===== src/rtl/serial_pattern_gen.sv =====
// serial_pattern_gen: multi-lane serial generator of comma sync, counting data bursts and error commas
module serial_pattern_gen #(
    parameter int LANES = 2,
    parameter int WIDTH = 8,
    parameter logic [WIDTH-1:0] COMMA = 8'hBC,
    parameter int SYNC_COUNT = 4,
    parameter int BURST_LEN = 3,
    parameter int GAP_COMMAS = 1,
    parameter logic [WIDTH-1:0] DATA_START = '1,
    parameter logic [WIDTH-1:0] DATA_STEP = 8'h11
) (
    input  logic             clk_8f,
    input  logic             reset_L,
    input  logic             enable,
    input  logic             mode,
    input  logic             inject_err,
    output logic [LANES-1:0] ser_out,
    output logic             word_start,
    output logic             is_data,
    output logic             burst_done
);
    localparam int BW = (WIDTH > 1) ? $clog2(WIDTH) : 1;
    localparam int CW = 16;
    localparam logic [BW-1:0] BIT_LAST = BW'(WIDTH - 1);
    localparam logic [CW-1:0] SYNC_LAST = CW'(SYNC_COUNT - 1);
    localparam logic [CW-1:0] BURST_LAST = CW'(BURST_LEN - 1);
    localparam logic [CW-1:0] GAP_LAST = CW'(GAP_COMMAS - 1);

    typedef enum logic [2:0] {IDLE, SYNC, DATA, GAP, ERR} state_t;

    state_t           state_q, state_d;
    logic [BW-1:0]    bit_q, bit_d;
    logic [CW-1:0]    cnt_q, cnt_d;
    logic [WIDTH-1:0] dcnt_q, dcnt_d;
    logic             pend_q, pend_d;
    logic [LANES-1:0] ser_q, ser_d;
    logic             ws_q, ws_d;
    logic             isd_q, isd_d;
    logic             bd_q, bd_d;
    logic [WIDTH-1:0] lane_w [LANES];
    logic             last_bit, burst_end;

    assign last_bit  = bit_q == BIT_LAST;
    assign burst_end = (state_q == DATA) && (cnt_q == BURST_LAST);

    for (genvar g = 0; g < LANES; g++) begin : g_lane
        assign lane_w[g] = (state_q == DATA) ? dcnt_q - WIDTH'(g * DATA_STEP) :
                           (state_q == ERR)  ? COMMA ^ WIDTH'(1) : COMMA;
    end

    // Next state: bit/word sequencing, word-boundary decisions and the registered outputs
    always_comb begin
        state_d = state_q;
        bit_d   = bit_q;
        cnt_d   = cnt_q;
        dcnt_d  = dcnt_q;
        pend_d  = pend_q | inject_err;
        ser_d   = '0;
        ws_d    = 1'b0;
        isd_d   = 1'b0;
        bd_d    = 1'b0;
        if (state_q == IDLE) begin
            state_d = enable ? SYNC : IDLE;
            bit_d   = '0;
            cnt_d   = '0;
        end else begin
            for (int l = 0; l < LANES; l++) ser_d[l] = lane_w[l][BIT_LAST - bit_q];
            ws_d  = bit_q == '0;
            isd_d = state_q == DATA;
            bd_d  = burst_end && last_bit;
            bit_d = last_bit ? '0 : bit_q + BW'(1);
            if (last_bit) begin
                dcnt_d  = (state_q == DATA) ? dcnt_q - DATA_STEP : dcnt_q;
                state_d = !enable          ? IDLE :
                          pend_d           ? ERR  :
                          state_q == SYNC  ? ((cnt_q == SYNC_LAST) ? DATA : SYNC) :
                          state_q == DATA  ? (burst_end ? (mode ? IDLE : GAP) : DATA) :
                          state_q == GAP   ? ((cnt_q == GAP_LAST) ? DATA : GAP) : SYNC;
                pend_d  = enable ? 1'b0 : pend_d;
                cnt_d   = (state_d != state_q) ? '0 : cnt_q + CW'(1);
            end
        end
    end

    // State and output registers with synchronous active-low reset
    always_ff @(posedge clk_8f) begin
        if (!reset_L) begin
            state_q <= IDLE;
            bit_q   <= '0;
            cnt_q   <= '0;
            dcnt_q  <= DATA_START;
            pend_q  <= 1'b0;
            ser_q   <= '0;
            ws_q    <= 1'b0;
            isd_q   <= 1'b0;
            bd_q    <= 1'b0;
        end else begin
            state_q <= state_d;
            bit_q   <= bit_d;
            cnt_q   <= cnt_d;
            dcnt_q  <= dcnt_d;
            pend_q  <= pend_d;
            ser_q   <= ser_d;
            ws_q    <= ws_d;
            isd_q   <= isd_d;
            bd_q    <= bd_d;
        end
    end

    assign ser_out    = ser_q;
    assign word_start = ws_q;
    assign is_data    = isd_q;
    assign burst_done = bd_q;
endmodule


===== config.mk =====
export PLATFORM = asap7
export DESIGN_NAME = serial_pattern_gen
export DESIGN_NICKNAME = d
export VERILOG_FILES = /design/src/rtl/serial_pattern_gen.sv
export SDC_FILE = /design/constraint.sdc
export NUM_CORES = 1
export LEC_CHECK = 0
export BUFFER_PORTS_ARGS = -buffer_cell BUFx3_ASAP7_75t_R
export CORE_MARGIN = 1.2
export CORE_UTILIZATION = 35
export CORNER = WC
export CTS_CLUSTER_DIAMETER = 50
export DETAILED_ROUTE_END_ITERATION = 12
export SKIP_LAST_GASP = 1
export SLEW_MARGIN = 0
export SYNTH_ARGS = -nofsm -noshare
export SYNTH_HDL_FRONTEND = slang
export SYNTH_SLANG_ARGS = --single-unit

===== constraint.sdc =====
# times in ps, capacitances in fF
create_clock -name clk_8f -period 1440 [get_ports clk_8f]
set_input_delay 288 -clock clk_8f [delete_from_list [all_inputs] [get_ports clk_8f]]
set_output_delay 288 -clock clk_8f [all_outputs]
set_load 1 [all_outputs]

# Yosys cells after proc, flatten, opt, wreduce, memory -nomap -nowiden
# Index checks and enable logic that the tools add are counted.
[totals]
register_bits = 36
out_inout_bits = 5
wordCells = 57
input_bits = 5
[classes]
n_addsub = 4
order_cmp = 1
n_bitwise = 3
mux = 23
n_reduce_logical = 9
n_eq_ne = 8
[ops]
columns = ["op", "n"]
rows = [
  ["$eq A16 B2 Y1 const B", 2],
  ["$add A16 B1 Y16 const B", 1],
  ["$logic_not A16 Y1", 1],
  ["$mux W16", 1],
  ["$mux W8", 2],
  ["$mux W2", 6],
  ["$mux W3", 4],
  ["$mux W1", 8],
  ["$sub A8 B5 Y8 const B", 1],
  ["$bmux W1 S3", 2],
  ["$eq A3 B2 Y1 const B", 2],
  ["$eq A3 B3 Y1 const B", 2],
  ["$logic_not A3 Y1", 2],
  ["$lt A3 B4 Y1 const B", 1],
  ["$add A3 B1 Y3 const B", 1],
  ["$eq A3 B1 Y1 const B", 1],
  ["$ne A3 B3 Y1", 1],
  ["$reduce_and A3 Y1", 1],
  ["$reduce_or A3 Y1", 1],
  ["$sub A3 B3 Y3 const A", 1],
  ["$logic_and A1 B1 Y1", 2],
  ["$not A1 Y1", 2],
  ["$reduce_bool A2 Y1", 1],
  ["$reduce_or A2 Y1", 1],
  ["$or A1 B1 Y1", 1],
]

# Logic depth before layout (Yosys ltp)
# Gate-level depths: netlist of run 1.
[logic_depth]
word_depth = 9
depth_mapped = 8
depth_no_buf = 6

# Least setup slack after synthesis of run 1
# Ideal clock, no wire load.
[synth_path]
path_type = "input -> register"
startpoint = "in enable"
endpoint = "reg cnt_q[0]"
required_ps = 1430.2
path_buffers = 1
slack_ps = 812.4
cell_stages = 7
t_arrival_ps = 617.8
setup_ps = 9.8
cell_sequence = "INVx1 OR3x1 OR5x1 AND4x1 OA211x2 BUFx2 AO22x1"
[synth_between]
elab_chain_cells = 3
[synth_rtl]
columns = ["element", "line_no", "source"]
rows = [
  ["from (decl)", "14", "input logic enable,"],
  ["$mux W3", "74", "state_d = !enable ? IDLE :"],
  ["$ne A3 B3 Y1", "80", "cnt_d = (state_d != state_q) ? '0 : cnt_q + CW'(1);"],
  ["$mux W16", "80", ""],
  ["to (signal assigned)", "100", "cnt_q <= cnt_d;"],
  ["to (decl)", "33", "logic [CW-1:0] cnt_q, cnt_d;"],
]
# Every way passes these cells.
# A chain may end at the register's enable or synchronous reset.

# Worst setup path after layout of run 1
[layout_path]
startpoint = "reg bit_q[0]"
endpoint = "reg cnt_q[15]"
[layout_between]
elab_chain_cells = 1
[layout_rtl]
columns = ["element", "line_no", "source"]
rows = [
  ["from (decl)", "32", "logic [BW-1:0] bit_q, bit_d;"],
  ["from (signal assigned)", "99", "bit_q <= bit_d;"],
  ["$eq A3 B3 Y1", "43", "assign last_bit = bit_q == BIT_LAST;"],
]
# Every way passes these cells.

==> results of run 1 <==
==> per-layer routing <==
metal / up-vias / wire length [um]
M1: 870 / -
M2: 1165 / 241
M3: 69 / 236
M4: 6 / 37
M5: 0 / 8
M6: 0 / 0
M7: - / 0
==> critical path, stage by stage, from the launching register on <==
cell and delay (ps):
DFFHQNx1 146, OR5x1 118, OR3x1 73, OR4x1 90, OR5x1 82, XOR2x2 53
OA21x2 30
==> worst paths after layout <==
kind | start | endpoint | slack [ps] | cells past startpoint
worst max-delay path | bit_q[0] | cnt_q[15] | 829 | 6
worst min-delay path | pend_q | pend_q | 112 | 2
worst max register to register | bit_q[0] | cnt_q[15] | 829 | 6
worst min register to register | pend_q | pend_q | 112 | 2
==> stage by stage <==
stage | std cells | setup WS, ps
after global placement | 306 | 783
after detailed placement | 306 | 779
after floorplan | 250 | 812
after CTS | 313 | 832
after global routing | 313 | 815
final | 313 | 829
==> cell usage in the layout, fill, tap and decap left out, types with 2 or more instances in the layout <==
cell	netlist	layout
NOR2x1	4	4
XOR2x2	15	15
AO22x1	2	2
BUFx2	19	5
AND4x1	12	12
DFFHQNx1	36	36
AO31x2	2	2
AO32x1	2	2
NAND2x1	13	13
AND3x1	23	23
BUFx4f	0	2
OAI21x1	6	6
XNOR2x2	8	8
OR3x1	13	13
AOI21x1	2	2
AND2x2	10	10
OA21x2	20	20
OR5x1	5	5
NAND3x1	2	2
AO21x1	8	8
INVx1	22	22
OA211x2	10	10
AND5x1	3	3
NOR3x1	2	2
AOI211x1	2	2
OR4x1	4	4
BUFx3	1	9
==> cell usage after synthesis, drive strengths merged <==
library cell / count / share of area
AOI211: 2 / 0.011
NOR2: 4 / 0.011
AND3: 23 / 0.063
OAI22: 1 / 0.0046
OA211: 10 / 0.036
AOI21: 2 / 0.0073
INV: 22 / 0.030
XNOR2: 8 / 0.040
XOR2: 15 / 0.075
DFFHQN: 36 / 0.33
OAI21: 6 / 0.022
AO22: 2 / 0.0082
AO32: 2 / 0.0073
AND5: 3 / 0.011
AND4: 12 / 0.038
AO221: 1 / 0.0046
AO31: 2 / 0.015
NAND2: 13 / 0.036
NAND3: 2 / 0.010
OR4: 4 / 0.013
AND2: 10 / 0.027
AO21: 8 / 0.022
BUF: 21 / 0.051
OA21: 20 / 0.064
OR5: 5 / 0.018
NOR3: 2 / 0.010
OR3: 13 / 0.036
OR2: 1 / 0.0027
==> area by class of cell <==
type	instances	area share
multi-input cells	171	0.561
flip-flops and latches	36	0.311
well taps	68	0.0587
inverters	22	0.0285
repair buffers	9	0.0233
clock buffers	7	0.0177
==> sequential cells by signal, summed over array words and instances (netlist names) <==
signal      cells
cnt_q          16
dcnt_q          8
bit_q           3
state_q         3
ser_out         2
burst_done      1
is_data         1
pend_q          1
word_start      1
==> power groups by stage <==
stage                     clock network [W]  registers, W   logic [W]
after CTS                         0.0000125     0.0000239  0.00000342
final                             0.0000122     0.0000239  0.00000340
after global routing              0.0000134     0.0000240  0.00000358
after global placement                    0     0.0000250  0.00000340
after detailed placement                  0     0.0000250  0.00000341
after floorplan                           0     0.0000247  0.00000307
==> cells by family after synthesis <==
group	count (synthesis)	synth area share
buffers and inverters	43	0.0806
AOI/OAI and AO/OA	56	0.201
and+or+nand+nor	92	0.275
xor gates and xnor gates	23	0.115
DFF	36	0.328
==> impl_metrics.tcl, run 1 <==
set metrics [dict create \
    cts_tree "done" \
    yosys_warnings 1 \
    slew_viol_final 0 \
    drv_cap 0 \
    dieArea_um2 143 \
    tns_ps 0 \
    fill_cells 450 \
    gr-usage-m2 0.117 \
    tightestPinTransition_ps 173 \
    fin_crit_sh 0.424 \
    final_util 0.387 \
    relSlewSlack 0.460 \
    nets 250 \
    yosys.cell_types.count 30 \
    fin_area_um2 33.8 \
    detail-route-antenna-nets 0 \
    p_clk_frac 0.309 \
    top_usage_layer "M2" \
    internal_power_w 0.0000296 \
    coreArea_um2 87.2 \
    cts.clk_slew.worst_paths_ps 51 \
    seq_area_um2 10.5 \
    syn_area_per_cell_um2 0.128 \
    min_path_type "register to register" \
    cp-end-kind "register" \
    worst_clock_skew_ps 6.79 \
    antennaDiodeCount 0 \
    grt_max_degree 18 \
    vias_per_cell 6.74 \
    initial_utilization 0.367 \
    cp.required_ps 1502 \
    rows 34 \
    combPwrFrac 0.086 \
    area_growth_pct 5.46 \
    grt_pass1_wl_um 884 \
    routabilityCongestion 0.539 \
    grt_util_m3 0.0861 \
    ir_drop_v 0.000352 \
    pwr-share-seq 0.605 \
    holdWs_ps 112 \
    switching_share 0.240 \
    synth_cells 250 \
    syn_area_um2 32.0 \
    wl_um 523 \
    path_class "register to register" \
    place_area_um2 33.2 \
    drtIter0Drc 58 \
    dr.pass1.iters 3 \
    port_buffers 9 \
    layout_min_cycle_time_ps 611 \
    synth_nets 255 \
    cts_hold_buffers 0 \
    powerDensity_nw_per_um2 1170 \
    clk_latency_ps 77 \
    cts_resized 0 \
    max_freq_ghz 1.64 \
    p_total_w 0.0000396 \
    dieWidth_um 12.0 \
    grtUsageTotal 0.0472 \
    numClockSinks 36 \
    grt.overflow.total 0 \
    grt_util_m4 0.0160 \
    dieHeight_um 12.0 \
    crit_fanout 15 \
    grt_pass1_vias 1897 \
    drc 0 \
    io_pins 10 \
    power_switching_w 0.00000948 \
    ys_ff_latch 36 \
    status "complete, no violations" \
    cts_root_buffer "BUFx2" \
    ys_seq_area_frac 0.328 \
    layout-drive-gt1-share 0.335 \
    finalSetupViolCount 0 \
    clockBufferDepth 2 \
    rsz0062_at_grt "false" \
    cp-start-kind "register" \
    cts_made_buffers 5 \
    postCtsSetupRepairBufs 0 \
    drt-wirelength-per-cell_um 1.67 \
    hpwl_um 368 \
    vias 2110 \
    arrival_ps 672 \
    htree_num_levels 2 \
    multi_input_area_um2 18.9 \
    timing.final.hold_violations 0 \
    leakage_nw 455 \
]
(Power assumes the default switching activity.)
==> inputs of run 2 (changes only) <==
- clock period: 1440 -> 530 ps (I/O delays scaled with it)
==> impl_metrics.tcl, run 2 (synthesized netlist as in run 1, its figures left out) <==
set metrics [dict create \
    dr.pass1.iters 4 \
    rsz0062_at_grt "false" \
    dieArea_um2 143 \
    clk_latency_ps 77 \
    clockBufferDepth 2 \
    worst_path_most_repeated_cell "OR5x1" \
    status "complete, no violations" \
    slew_viol_final 0 \
    routabilityCongestion 0.542 \
    cp-start-kind "register" \
    grt_pass1_vias 1916 \
    fin_area_um2 35.2 \
    relSlewSlack 0.467 \
    drt-wirelength-per-cell_um 1.63 \
    antennaDiodeCount 0 \
    cts_resized 0 \
    largest_reg_flops 16 \
    finalSetupViolCount 0 \
    min_path_type "input pin to register" \
    reg2regPathDepth 6 \
    final_common_cell "DFFHQNx1" \
    dieHeight_um 12.0 \
    htree_num_levels 2 \
    io_pins 10 \
    reg_top3 "cnt_q (16), dcnt_q (8)" \
    layout_common_cells "DFFHQNx1 (36), BUFx2 (26), AND3x1 (23)" \
    grt.overflow.total 0 \
    cts.clk_slew.worst_paths_ps 49 \
    cp.required_ps 586 \
    area_growth_pct 9.88 \
    max_freq_ghz 1.97 \
    layout_min_cycle_time_ps 507 \
    drtIter0Drc 41 \
    p_total_w 0.000107 \
    hold_path_depth 2 \
    timing.final.hold_violations 0 \
    crit_family "simple AND/OR/NAND/NOR gates" \
    drv_cap 0 \
    vias 2240 \
    wl_um 542 \
    layout-drive-gt1-share 0.385 \
    numClockSinks 36 \
    wl_m3_um 240 \
    cts_hold_buffers 0 \
    grt_max_degree 18 \
    grtUsageTotal 0.0480 \
    cpMaxStageDelayCell "DFFHQNx1" \
    cp_slowest_stage_delay_ps 104 \
    cp-end-kind "register" \
    worst_slack_ps 22.8 \
    tightestPinTransition_ps 171 \
    grt_pass1_wl_um 886 \
    arrival_ps 563 \
    coreArea_um2 87.2 \
    path_class "register to register" \
    place_area_um2 34.6 \
    cp_num_cells 6 \
    dieWidth_um 12.0 \
    port_buffers 9 \
    cts_made_buffers 5 \
    postCtsSetupRepairBufs 0 \
    cts_root_buffer "BUFx2" \
    fin_crit_sh 0.957 \
    initial_utilization 0.367 \
    hpwl_um 397 \
    worstPathCellList "OR5x1, OR3x1, OR4x1, OR5x1, XOR2x2, OA21x2" \
    worst-path-buf-inv 0 \
    tns_ps 0 \
    detail-route-antenna-nets 0 \
    ir_drop_v 0.000732 \
    cts_tree "done" \
    top_register "cnt_q" \
    powerDensity_nw_per_um2 3040 \
    worst_clock_skew_ps 6.26 \
    pre_cts_slack_ps 30.2 \
    wl_m2_um 257 \
    top_layer_used "M5" \
    nets 269 \
    crit_fanout 6 \
    leakage_nw 487 \
    vias_per_cell 6.73 \
    drc 0 \
    dr_wl_m4_um 36 \
    rows 34 \
]
## run 2: cell count changes in the layout (fill, tap and decap cells not counted), sizes merged
cell / change
BUF: +20
## run 2: area by class of cell
| cell class | instances | area [um^2] |
|---|---|---|
| fillers | 429 | 52.1 |
| multi-input cells | 171 | 18.9 |
| flip-flops and latches | 36 | 10.5 |
| repair buffers | 28 | 2.17 |
| well taps | 68 | 1.98 |
| inverters | 22 | 0.962 |
| clock buffers | 8 | 0.627 |
## run 2: routing by layer
metal	global-route usage	up-vias
M1	-	909
M2	0.123	1244
M3	0.0831	80
M4	0.0172	7
M5	0.0124	0
M6	0	0
M7	0	-
## run 2: worst paths after layout
kind	from	end	slack [ps]
max reg2reg	cnt_q[1]	cnt_q[15]	23
max	cnt_q[1]	cnt_q[15]	23
min	reset_L	dcnt_q[3]	65
min reg2reg	pend_q	pend_q	114
## run 2: per-stage QoR
step	hold slack (ps)	std cells	util
after floorplan	106	250	-
after global placement	112	325	0.396
after detailed placement	114	325	0.396
after CTS	61.1	333	0.403
after global routing	58.1	333	0.403
final	64.7	333	0.403
## run 2: power breakdown
group	switching [W]	internal [W]	leakage, nW
clock	0.0000200	0.0000130	8.49
combinational	0.00000496	0.00000418	380
sequential	0.000000531	0.0000637	98.4
